`src/rtl/vga_timing_pkg.sv`:
```
// rtl/vga_timing_pkg.sv - 640x480@60 timing constants and scheduler state encoding
package vga_timing_pkg;

  localparam int H_VISIBLE = 640;
  localparam int H_FRONT   = 16;
  localparam int H_SYNC    = 96;
  localparam int H_BACK    = 48;
  localparam int H_TOTAL   = H_VISIBLE + H_FRONT + H_SYNC + H_BACK;

  localparam int V_VISIBLE = 480;
  localparam int V_FRONT   = 10;
  localparam int V_SYNC    = 2;
  localparam int V_BACK    = 33;
  localparam int V_TOTAL   = V_VISIBLE + V_FRONT + V_SYNC + V_BACK;

  // Sync active level: 0 means active-low pulses.
  localparam logic SYNC_POL = 1'b0;

  localparam int FRAME_W = 8;

  // Scheduler states, kept as plain constants for legacy tools.
  typedef logic [0:0] sched_state_t;
  localparam sched_state_t IDLE = 1'b0;
  localparam sched_state_t REQ  = 1'b1;

endpackage

```
`src/rtl/vga_axis_counter.sv`:
```
// rtl/vga_axis_counter.sv - wrapping raster axis counter with next-count window decode
module vga_axis_counter #(
  parameter int TOTAL      = 800,
  parameter int SYNC_START = 656,
  parameter int SYNC_END   = 752,
  parameter int VISIBLE    = 640
) (
  input  logic       clk,
  input  logic       rst,
  input  logic       step,
  output logic [9:0] count,
  output logic [9:0] next_count,
  output logic       wrap,
  output logic       sync_win,
  output logic       visible_win
);

  localparam logic [9:0] LAST   = 10'(TOTAL - 1);
  localparam logic [9:0] SYNC_S = 10'(SYNC_START);
  localparam logic [9:0] SYNC_E = 10'(SYNC_END);
  localparam logic [9:0] VIS    = 10'(VISIBLE);

  // Windows decode the value the counter is about to take, so a register
  // stage in the parent lines the flags up with the displayed count.
  always_comb begin
    wrap        = step && (count == LAST);
    next_count  = wrap ? 10'd0 : (step ? count + 10'd1 : count);
    sync_win    = (next_count >= SYNC_S) && (next_count < SYNC_E);
    visible_win = (next_count < VIS);
  end

  // Counter register.
  always_ff @(posedge clk) begin
    if (rst) begin
      count <= 10'd0;
    end else begin
      count <= next_count;
    end
  end

endmodule

```
`src/rtl/vga_frame_scheduler.sv`:
```
// rtl/vga_frame_scheduler.sv - VGA raster timing plus one animation request per frame in vblank
module vga_frame_scheduler #(
  parameter int   H_VISIBLE = vga_timing_pkg::H_VISIBLE,
  parameter int   H_FRONT   = vga_timing_pkg::H_FRONT,
  parameter int   H_SYNC    = vga_timing_pkg::H_SYNC,
  parameter int   H_BACK    = vga_timing_pkg::H_BACK,
  parameter int   V_VISIBLE = vga_timing_pkg::V_VISIBLE,
  parameter int   V_FRONT   = vga_timing_pkg::V_FRONT,
  parameter int   V_SYNC    = vga_timing_pkg::V_SYNC,
  parameter int   V_BACK    = vga_timing_pkg::V_BACK,
  parameter logic SYNC_POL  = vga_timing_pkg::SYNC_POL,
  parameter int   FRAME_W   = vga_timing_pkg::FRAME_W
) (
  input  logic               clk,
  input  logic               rst,
  input  logic               pause,
  input  logic               anim_ack,
  input  logic               overrun_clr,
  output logic [9:0]         hpos,
  output logic [9:0]         vpos,
  output logic               hsync,
  output logic               vsync,
  output logic               display_on,
  output logic               line_start,
  output logic               frame_start,
  output logic               vblank,
  output logic               anim_req,
  output logic [FRAME_W-1:0] frame_cnt,
  output logic               anim_overrun
);

  import vga_timing_pkg::*;

  localparam int H_TOTAL = H_VISIBLE + H_FRONT + H_SYNC + H_BACK;
  localparam int V_TOTAL = V_VISIBLE + V_FRONT + V_SYNC + V_BACK;
  localparam logic [9:0] V_VIS_L = 10'(V_VISIBLE);

  if (H_TOTAL > 1024 || V_TOTAL > 1024) begin : g_total_check
    $error("vga_frame_scheduler: raster totals exceed the 10-bit counter range");
  end

  logic [9:0]   h_next, v_next;
  logic         h_wrap, v_wrap;
  logic         h_sync_win, v_sync_win, h_vis, v_vis;
  logic         vb_start_n, deadline_n, overrun_set;
  sched_state_t state;

  vga_axis_counter #(
    .TOTAL      (H_TOTAL),
    .SYNC_START (H_VISIBLE + H_FRONT),
    .SYNC_END   (H_VISIBLE + H_FRONT + H_SYNC),
    .VISIBLE    (H_VISIBLE)
  ) u_h_counter (
    .clk         (clk),
    .rst         (rst),
    .step        (1'b1),
    .count       (hpos),
    .next_count  (h_next),
    .wrap        (h_wrap),
    .sync_win    (h_sync_win),
    .visible_win (h_vis)
  );

  vga_axis_counter #(
    .TOTAL      (V_TOTAL),
    .SYNC_START (V_VISIBLE + V_FRONT),
    .SYNC_END   (V_VISIBLE + V_FRONT + V_SYNC),
    .VISIBLE    (V_VISIBLE)
  ) u_v_counter (
    .clk         (clk),
    .rst         (rst),
    .step        (h_wrap),
    .count       (vpos),
    .next_count  (v_next),
    .wrap        (v_wrap),
    .sync_win    (v_sync_win),
    .visible_win (v_vis)
  );

  // Scheduler events, decoded on the position about to be shown; a vertical
  // wrap is exactly the step into (0,0), which ends the blanking window.
  always_comb begin
    vb_start_n  = (h_next == 10'd0) && (v_next == V_VIS_L);
    deadline_n  = v_wrap;
    overrun_set = (state == REQ) && !anim_ack && deadline_n;
  end

  // Registered raster flags, aligned with hpos/vpos of the same cycle.
  always_ff @(posedge clk) begin
    if (rst) begin
      hsync       <= ~SYNC_POL;
      vsync       <= ~SYNC_POL;
      display_on  <= 1'b0;
      line_start  <= 1'b0;
      frame_start <= 1'b0;
      vblank      <= 1'b0;
    end else begin
      hsync       <= h_sync_win ? SYNC_POL : ~SYNC_POL;
      vsync       <= v_sync_win ? SYNC_POL : ~SYNC_POL;
      display_on  <= h_vis && v_vis;
      line_start  <= (h_next == 10'd0);
      frame_start <= v_wrap;
      vblank      <= !v_vis;
    end
  end

  // Request FSM: raise at vblank start unless paused, drop on ack or deadline.
  always_ff @(posedge clk) begin
    if (rst) begin
      state     <= IDLE;
      anim_req  <= 1'b0;
      frame_cnt <= '0;
    end else if (state == IDLE) begin
      if (vb_start_n && !pause) begin
        state     <= REQ;
        anim_req  <= 1'b1;
        frame_cnt <= frame_cnt + FRAME_W'(1);
      end
    end else begin
      if (anim_ack || deadline_n) begin
        state    <= IDLE;
        anim_req <= 1'b0;
      end
    end
  end

  // Sticky overrun flag; a new miss beats a simultaneous clear.
  always_ff @(posedge clk) begin
    if (rst) begin
      anim_overrun <= 1'b0;
    end else if (overrun_set) begin
      anim_overrun <= 1'b1;
    end else if (overrun_clr) begin
      anim_overrun <= 1'b0;
    end
  end

endmodule

```
`config.mk`:
```
export PLATFORM = ihp-sg13g2
export DESIGN_NAME = vga_frame_scheduler
export DESIGN_NICKNAME = d
export VERILOG_FILES = /design/src/rtl/vga_timing_pkg.sv /design/src/rtl/vga_axis_counter.sv /design/src/rtl/vga_frame_scheduler.sv
export SDC_FILE = /design/constraint.sdc
export NUM_CORES = 1
export LEC_CHECK = 0
export BUFFER_PORTS_ARGS = -buffer_cell sg13g2_buf_2
export CAP_MARGIN = 20
export CORE_MARGIN = 24
export CORE_UTILIZATION = 30
export CTS_BUF_LIST = sg13g2_buf_8
export DETAILED_ROUTE_END_ITERATION = 8
export HOLD_SLACK_MARGIN = 0.12
export PLACE_DENSITY = 0.56
export SETUP_SLACK_MARGIN = 0.05
export SLEW_MARGIN = 10
export SYNTH_ARGS = -nofsm -noshare
export SYNTH_HDL_FRONTEND = slang
export SYNTH_HIERARCHICAL = 1
export SYNTH_SLANG_ARGS = --single-unit
```
`constraint.sdc`:
```
create_clock -name clk -period 2.95 [get_ports clk]
set_input_delay 0.1475 -clock clk [delete_from_list [all_inputs] [get_ports clk]]
set_output_delay 0.1475 -clock clk [all_outputs]
set_load 0.03 [all_outputs]
```
# Word level (Yosys, flattened, before mapping)
# Cells that the tools add are included.
[totals] ff_bits=37 latch_bits=0 ram_bits=0 mem_bits_ro=0 input_bits=5 out_inout_bits=36 memories=0
[op_classes] n_addsub=3 mul=0 div=0 magnitude_cmp=6 n_eq_ne=4 shifts=0 muxes=13 n_bitwise=1 n_reduce_logical=17
[ops] op="$mux W10" count=3
[ops] op="$add A10 B1 Y10 const B" count=2
[ops] op="$eq A10 B10 Y1 const B" count=2
[ops] op="$lt A10 B10 Y1 const B" count=2
[ops] op="$lt A10 B9 Y1 const B" count=2
[ops] op="$eq A10 B9 Y1 const B" count=1
[ops] op="$ge A10 B10 Y1 const B" count=1
[ops] op="$ge A10 B9 Y1 const B" count=1
[ops] op="$logic_not A10 Y1" count=1
[ops] op="$mux W1" count=10
[ops] op="$add A8 B1 Y8 const B" count=1
[ops] op="$logic_and A1 B1 Y1" count=8
[ops] op="$reduce_and A2 Y1" count=2
[ops] op="$reduce_bool A2 Y1" count=2
[ops] op="$logic_not A1 Y1" count=3
[ops] op="$ne A2 B1 Y1 const B" count=1
[ops] op="$logic_or A1 B1 Y1" count=1
[ops] op="$not A1 Y1" count=1

# Depth between registers and ports, before layout
# Gate-level depths: netlist of run 1.
[logic_depth] word_depth=8 depth_mapped=14 mapped_depth_nobuf=12

# By module
# Netlist of run 1, hierarchy kept.
[modules_own_cells] mod="vga_frame_scheduler" n_inst=1 cells_per_inst=83 area_each_um2=1464.2 seq_area_each_um2=832.8
[modules_own_cells] mod="vga_axis_counter (u_h_counter)" n_inst=1 cells_per_inst=82 area_each_um2=1264.6 seq_area_each_um2=489.9
[modules_own_cells] mod="vga_axis_counter (u_v_counter)" n_inst=1 cells_per_inst=66 area_each_um2=1052.4 seq_area_each_um2=489.9

# Worst setup path before layout of run 1
# No wires, ideal clock.
[synth_timing] path_kind="register -> register" startpoint="reg u_h_counter.count[1]" endpoint="reg frame_cnt[7]" setup_time_ps=126 arrival_ps=2276 t_required_ps=2824 path_slack_ps=547 stages_incl_launch_ff=15 n_path_buf=2 cell_sequence="dfrbpq_1 > and4_1 > buf_2 > nand2_2 > nor3_1 > nand4_1 > nor3_1 > xnor2_1 > nor2_1 > nor2_1 > nand4_1 > or4_1 > buf_4 > or3_1 > a21oi_1"
[synth_between] elab_chain_len=7 word_cells_on_any_way=11 cone_classes="add/sub (1); eq/ne (2); mux (3); reduce/logical (5)"
[synth_lines] element="from (decl)" line="vga_axis_counter.sv:11" source="output logic [9:0] count,"
[synth_lines] element="from (signal assigned)" line="vga_axis_counter.sv:37" source="count <= next_count;"
[synth_lines] element="$eq A10 B10 Y1 *" line="vga_axis_counter.sv:26" source="wrap = step && (count == LAST);"
[synth_lines] element="net h_wrap" line="vga_frame_scheduler.sv:43" source="logic h_wrap, v_wrap;"
[synth_lines] element="$mux W10 or $logic_and A1 B1 Y1 (tied branches)" line="vga_axis_counter.sv:27, vga_axis_counter.sv:26"
[synth_lines] element="$mux W10 *" line="vga_axis_counter.sv:27" source="next_count = wrap ? 10'd0 : (step ? count + 10'd1 : count);"
[synth_lines] element="net v_next[9]" line="vga_frame_scheduler.sv:42" source="logic [9:0] h_next, v_next;"
[synth_lines] element="$eq A10 B9 Y1 *" line="vga_frame_scheduler.sv:83" source="vb_start_n = (h_next == 10'd0) && (v_next == V_VIS_L);"
[synth_lines] element="$logic_and A1 B1 Y1 *" line="vga_frame_scheduler.sv:83"
[synth_lines] element="$logic_and A1 B1 Y1 *" line="vga_frame_scheduler.sv:114" source="if (vb_start_n && !pause) begin"
[synth_lines] element="$reduce_and A2 Y1 (no source line) *"
[synth_lines] element="to (signal assigned)" line="vga_frame_scheduler.sv:117" source="frame_cnt <= frame_cnt + FRAME_W'(1);"
[synth_lines] element="to (decl)" line="vga_frame_scheduler.sv:28" source="output logic [FRAME_W-1:0] frame_cnt,"
# Mark *: on every way through the listed nets, which the timed path passes. The rest lies on a longest branch.
# A chain may end at the register's enable or synchronous reset.

# Worst setup path in the final report of run 1
[layout_timing] startpoint="reg u_h_counter.count[1]" endpoint="reg frame_cnt[6]"
[layout_between] elab_chain_len=7 word_cells_on_any_way=11 cone_classes="add/sub (1); eq/ne (2); mux (3); reduce/logical (5)"
[layout_lines] element="$eq A10 B10 Y1" line="vga_axis_counter.sv:26"
[layout_lines] element="net h_wrap" line="vga_frame_scheduler.sv:43"
[layout_lines] element="$logic_and A1 B1 Y1" line="vga_axis_counter.sv:26"
[layout_lines] element="net deadline_n" line="vga_frame_scheduler.sv:45" source="logic vb_start_n, deadline_n, overrun_set;"
[layout_lines] element="$mux W10" line="vga_axis_counter.sv:27"
[layout_lines] element="net v_next[9]" line="vga_frame_scheduler.sv:42"
[layout_lines] element="$eq A10 B9 Y1" line="vga_frame_scheduler.sv:83"
[layout_lines] element="$logic_and A1 B1 Y1" line="vga_frame_scheduler.sv:83"
[layout_lines] element="$logic_and A1 B1 Y1" line="vga_frame_scheduler.sv:114"
[layout_lines] element="$reduce_and A2 Y1 (no source line)"
# The timed path passes the listed nets, and every way through them passes these cells.

==> impl_metrics.ini, run 1 <==
[power_and_ir_drop]
p_clk_frac = 0.337
p_sw_mw = 0.1612
p_int_mw = 0.9183
p_seq_frac = 0.633
peakVddDrop_v = 0.002648
p_comb_frac = 0.030
p_leak_nw = 492.4
sw_frac_of_total = 0.1493
cellPowerDensity_mw_per_mm2 = 234.1

[floorplan]
std_cell_rows = 29
core_mm2 = 0.01226
start_util = 0.3084
fp.dieH_um = 160.3
taps = 0
ioPinCount = 41
chipWidth_um = 160.3
die-area_mm2 = 0.02568

[timing]
hold_ws_ns = 0.1470
setup_tns_ns = 0
hold_violations = 0
tightest_slew_ns = 0.2798
setup_violations = 0
skew_ns = 0.004162
postLayoutSetupSlackWorst_ns = 0.4383
min_period_over_period = 0.8514
max_freq_mhz = 398.1
drv_slew = 0
drv_fanout = 0
slew_headroom = 0.8884
rsz0062_at_grt = false
timing.final.crit_period_ns = 2.512

[route]
drt_iter0_drc = 64
wl_per_cell_um = 21.89
via_count = 1781
drc_errors = 0
wirelength_um = 7092
vias_per_cell = 5.497
first_pass_iters = 4
antenna_left = 0

[setup_path]
timing.rr.start = u_h_counter/count[1]$_SDFF_PP0_
cp.required_ns = 2.99
cp.arrival_ns = 2.55
cpPeakStageDelay_ns = 0.29
r2r_cells = 15
worstPathMaxFanout = 8
critical_path_class = reg -> reg
reg2reg_slack_ns = 0.44
cp_common_cell = buf_1
crit_chain = and4_1 -> nand2_2 -> nor3_1 -> buf_1 -> and2_1 -> nand4_1 -> inv_1 -> buf_1 -> nor2_1 -> nor2_1 -> nand4_1 -> or4_1 -> buf_1 -> or3_1 -> a21oi_1
crit_path_top_delay_cell = and4_1
crit_path_end_kind = register
reg2reg_to = frame_cnt[6]$_SDFFE_PP0P_
cp-start-kind = register

[synth]
syn_area_mm2 = 0.003781
synth_comb_area_leader = simple AND/OR/NAND/NOR gates
yosysWarnings = 5
synth_compound_area_frac = 0.07005
synthMuxAreaShare = 0.009597
synth_cell_types = 34
ys_seq_area_frac = 0.4794
synthXorXnorAreaFrac = 0.07678
ys_ff_latch = 37
yosys.area_share.simple = 0.3057
synth_cells = 231
synth_flop_cell = dfrbpq_1
avgSynthCellArea_um2 = 16.37

[clock_tree]
ctsHtreeMaxLevel = 3
clockBufferDepth = 2
cts_setup_buffers = 0
cts_tree = done
clk_pin_slew_ns = 0.03
root_buffer = buf_8
cts.sinks = 37
clk_latency_ns = 0.17
cts_buffers = 9
holdBufCountCts = 0
cts_repair_resize_count = 0

[grt]
grt_max_degree = 9
grt_pass1_wl_um = 11080
antenna_found_initial = 0
grt.overflow.total = 0
grt_pass1_vias = 1806
grt_util_all_layers = 0.03876

[layout]
fin_cells = 324
drive_above_1_share = 0.1728
final_cell_mix = 42 x tiehi, 40 x buf_2, 37 x dfrbpq_1, 22 x nor2_1
final_common_cell = tiehi
fillCellCount = 800
syn2layout_area_growth_pct = 22.02
insertedDiodeCount = 0
num-nets-final = 328

[place]
placed_cells = 312
hpwl_um = 5716
io_buffers = 40
dp_slack_ns = 0.4529
place.gp.congestion = 0.5036

[min_path]
hold_end = u_h_counter/count[3]$_SDFF_PP0_
hold_depth = 2
hold_start = rst
hp-class = in -> reg

[outcome]
status = finished clean

[job]
drv_cap = 0
==> logic make-up (layout without fill, tap and decap cells) <==
kind of cell              Yosys count  in the layout
AOI/OAI and AO/OA                  28             28
xor gates and xnor gates           20             20
buffers and inverters              23             77
DFF                                37             37
muxes                               2              2
other                               3             42
and+or+nand+nor                   118            118
==> power groups by stage <==
stage | Sequential, mW | Clock, mW | Combinational (mW)
2_1_floorplan | 0.694 | 0 | 0.0175
3_3_place_gp | 0.689 | 0 | 0.0329
3_5_place_dp | 0.690 | 0 | 0.0324
4_1_cts | 0.684 | 0.375 | 0.0326
5_1_grt | 0.683 | 0.399 | 0.0369
6_report | 0.684 | 0.364 | 0.0325
==> through the flow <==
stage | area, µm² | util | power, mW
global placement | 4385 | 0.3577 | 0.7221
finish | 4614 | 0.3764 | 1.080
floorplan | 4064 | - | 0.7113
CTS | 4614 | 0.3764 | 1.091
global route | 4614 | 0.3764 | 1.120
detailed placement | 4385 | 0.3577 | 0.7220
==> Yosys cell counts (all sizes together) (5+ instances only) <==
master  count  area share
a21oi      13       0.031
and2        5       0.012
buf        10       0.034
dfrbpq     37        0.48
inv        13       0.019
nand2      12       0.024
nand3      11       0.026
nand4      11       0.032
nor2       23       0.045
nor2b      16       0.038
nor3       14       0.034
nor4        6       0.029
o21ai      12       0.029
or3         5       0.017
xnor2      15       0.058
xor2        5       0.019
==> state kept, by name, summed over array words and instances, names as in the netlist <==
| signal | flops |
|---|---|
| anim_overrun | 1 |
| anim_req | 1 |
| hsync | 1 |
| display_on | 1 |
| frame_start | 1 |
| state | 1 |
| frame_cnt | 8 |
| vsync | 1 |
| u_v_counter/count | 10 |
| vblank | 1 |
| line_start | 1 |
| u_h_counter/count | 10 |
==> metal layers <==
layer   vias up  track usage  wire (µm)
Metal2      798      0.09544       3941
Metal1      971            -          -
Metal3       12      0.06313       3113
Metal4        0            0         37
Metal5        -            0          0
==> cell type report <==
| class | count | area [µm²] | area share |
|---|---|---|---|
| clock buffers | 9 | 212.3 | 0.04601 |
| multi-input cells | 168 | 1747 | 0.3787 |
| inverters | 13 | 70.76 | 0.01534 |
| tie cells | 42 | 304.8 | 0.06606 |
| flip-flops and latches | 37 | 1813 | 0.3928 |
| clock inverters | 3 | 16.33 | 0.003539 |
| repair buffers | 52 | 450.0 | 0.09752 |
==> worst max path at each step <==
stage / endpoint / cells after the start / slack, ns / start
global route: frame_cnt[6]$_SDFFE_PP0P_ / 15 / 0.20 / u_h_counter/count[1]$_SDFF_PP0_
detailed placement: frame_cnt[7]$_SDFFE_PP0P_ / 15 / 0.45 / u_h_counter/count[1]$_SDFF_PP0_
global placement: frame_cnt[6]$_SDFFE_PP0P_ / 15 / 0.49 / u_h_counter/count[1]$_SDFF_PP0_
floorplan: frame_cnt[7]$_SDFFE_PP0P_ / 14 / 0.55 / u_h_counter/count[1]$_SDFF_PP0_
finish: frame_cnt[6]$_SDFFE_PP0P_ / 15 / 0.44 / u_h_counter/count[1]$_SDFF_PP0_
CTS: frame_cnt[7]$_SDFFE_PP0P_ / 15 / 0.44 / u_h_counter/count[1]$_SDFF_PP0_
==> worst max-delay path, delay by kind of cell (launching register included) <==
| kind | cells | cell delay (ns) |
|---|---|---|
| buffers and inverters | 4 | 0.62 |
| AOI/OAI and AO/OA | 1 | 0.07 |
| DFF | 1 | 0.22 |
| and+or+nand+nor | 10 | 1.48 |
(Power assumes the default switching activity.)
==> run 2: changes to the inputs <==
CELL_PAD_IN_SITES_DETAIL_PLACEMENT = 0   (was not set)
CELL_PAD_IN_SITES_GLOBAL_PLACEMENT = 2   (was not set)
PLACE_DENSITY = 0.76   (was 0.56)
==> run 2 against run 1 <==
Net effect: sequential power barely moved; total power rose by 0.62%; register-to-register slack barely moved; global-route usage rose by 0.31 points; final area rose by 0.16%; wire length rose by 6.0%; utilization rose by 0.059 points; first-iteration DRC count rose by 31%; non-clock buffer count rose by 1; maximum frequency rose by 0.12%; cell count rose by 0.31%; critical endpoint is now frame_cnt[7]$_SDFFE_PP0P_; largest cell class unchanged.
==> impl_metrics.ini, run 2 (synthesis gave the netlist of run 1 again) <==
[setup_path]
crit_path_top_delay_cell = nand4_1
cpPeakStageDelay_ns = 0.31
worst-path-buf-inv = 1
crit_family = simple AND/OR/NAND/NOR gates
critical_path_class = reg -> reg
cp.required_ns = 3.00
cp-start-kind = register
reg2reg_slack_ns = 0.44
crit_path_end_kind = register
cp.arrival_ns = 2.56
worstPathMaxFanout = 8
startpoint = u_h_counter/count[1]$_SDFF_PP0_
timing.rr.start = u_h_counter/count[1]$_SDFF_PP0_
r2r_cells = 13
cp.depth = 13
crit_chain = and4_1 -> nand2_2 -> nor3_1 -> nand4_1 -> nor3_1 -> xnor2_1 -> nor2_1 -> nor2_1 -> nand4_1 -> or4_1 -> buf_1 -> or3_1 -> a21oi_1

[layout]
final_cell_mix = 42 x tiehi, 40 x buf_2, 37 x dfrbpq_1, 22 x nor2_1
largestRegisters = u_h_counter/count x10, u_v_counter/count x10, frame_cnt x8
insertedDiodeCount = 0
final_area_mm2 = 0.004621
drive_above_1_share = 0.1723
num-nets-final = 329
syn2layout_area_growth_pct = 22.22
final_common_cell = tiehi
fin_util = 0.3769
fin_cells = 325

[route]
metal3_length_um = 3290
wl_per_cell_um = 23.14
drc_errors = 0
routed.top_layer = Metal4
wl_metal4_um = 53
first_pass_iters = 4
drt-metal2-wl_um = 4175
drt_iter0_drc = 84
vias_per_cell = 5.468
antenna_left = 0
via_count = 1777
wirelength_um = 7519

[floorplan]
core_mm2 = 0.01226
start_util = 0.3084
chipWidth_um = 160.3
taps = 0
die-area_mm2 = 0.02568
fp.dieH_um = 160.3
std_cell_rows = 29
ioPinCount = 41

[clock_tree]
ctsHtreeMaxLevel = 3
cts_buffers = 9
cts.sinks = 37
holdBufCountCts = 0
clockBufferDepth = 2
cts_tree = done
clk_latency_ns = 0.17
root_buffer = buf_8
clk_pin_slew_ns = 0.03
cts_setup_buffers = 0
cts_repair_resize_count = 0

[timing]
timing.final.crit_period_ns = 2.509
postLayoutSetupSlackWorst_ns = 0.4414
drv_fanout = 0
slew_headroom = 0.8797
setup_tns_ns = 0
rsz0062_at_grt = false
min_period_over_period = 0.8504
hold_ws_ns = 0.1535
setup_violations = 0
max_freq_mhz = 398.6
skew_ns = 0.004256
drv_slew = 0
tightest_slew_ns = 0.3017
hold_violations = 0

[power_and_ir_drop]
cellPowerDensity_mw_per_mm2 = 235.1
fin_total_pwr_mw = 1.087
p_leak_nw = 487.8
peakVddDrop_v = 0.002681

[place]
placed_cells = 313
io_buffers = 40
dp_slack_ns = 0.4662
place.gp.congestion = 0.5022
hpwl_um = 5925
placed_area_mm2 = 0.004393

[grt]
antenna_found_initial = 0
grt_util_all_layers = 0.04182
grt_max_degree = 9
grt.overflow.total = 0
grt_pass1_vias = 1846
grt_pass1_wl_um = 11790

[job]
drv_cap = 0

[min_path]
hold_start = rst
hp-class = in -> reg
hold_depth = 2

[outcome]
status = finished clean
run 2: path summary, 6_finish.rpt:
kind                                                        end
worst max-delay path                  frame_cnt[7]$_SDFFE_PP0P_
worst max register to register        frame_cnt[7]$_SDFFE_PP0P_
worst min register to register            anim_req$_SDFFE_PP0P_
worst min-delay path            u_h_counter/count[0]$_SDFF_PP0_
run 2: layer usage:
layer / track usage / vias to the layer above
Metal5: 0 / -
Metal4: 0 / 0
Metal3: 0.06529 / 16
Metal2: 0.1066 / 791
Metal1: - / 970
run 2: cell type report:
class                           count  area (µm²)
Sequential cell                    37        1813
Multi-Input combinational cell    168        1747
Tie cell                           42       304.8
Fill cell                         823        7639
Inverter                           13       70.76
Clock inverter                      3       16.33
Timing Repair Buffer               53       457.2
Clock buffer                        9       212.3
run 2: where the power goes:
group / internal [mW] / switching (mW) / total [mW]
Combinational: 0.0105 / 0.0227 / 0.0333
Sequential: 0.681 / 0.00253 / 0.684
Clock: 0.227 / 0.143 / 0.370
Total: 0.918 / 0.168 / 1.09
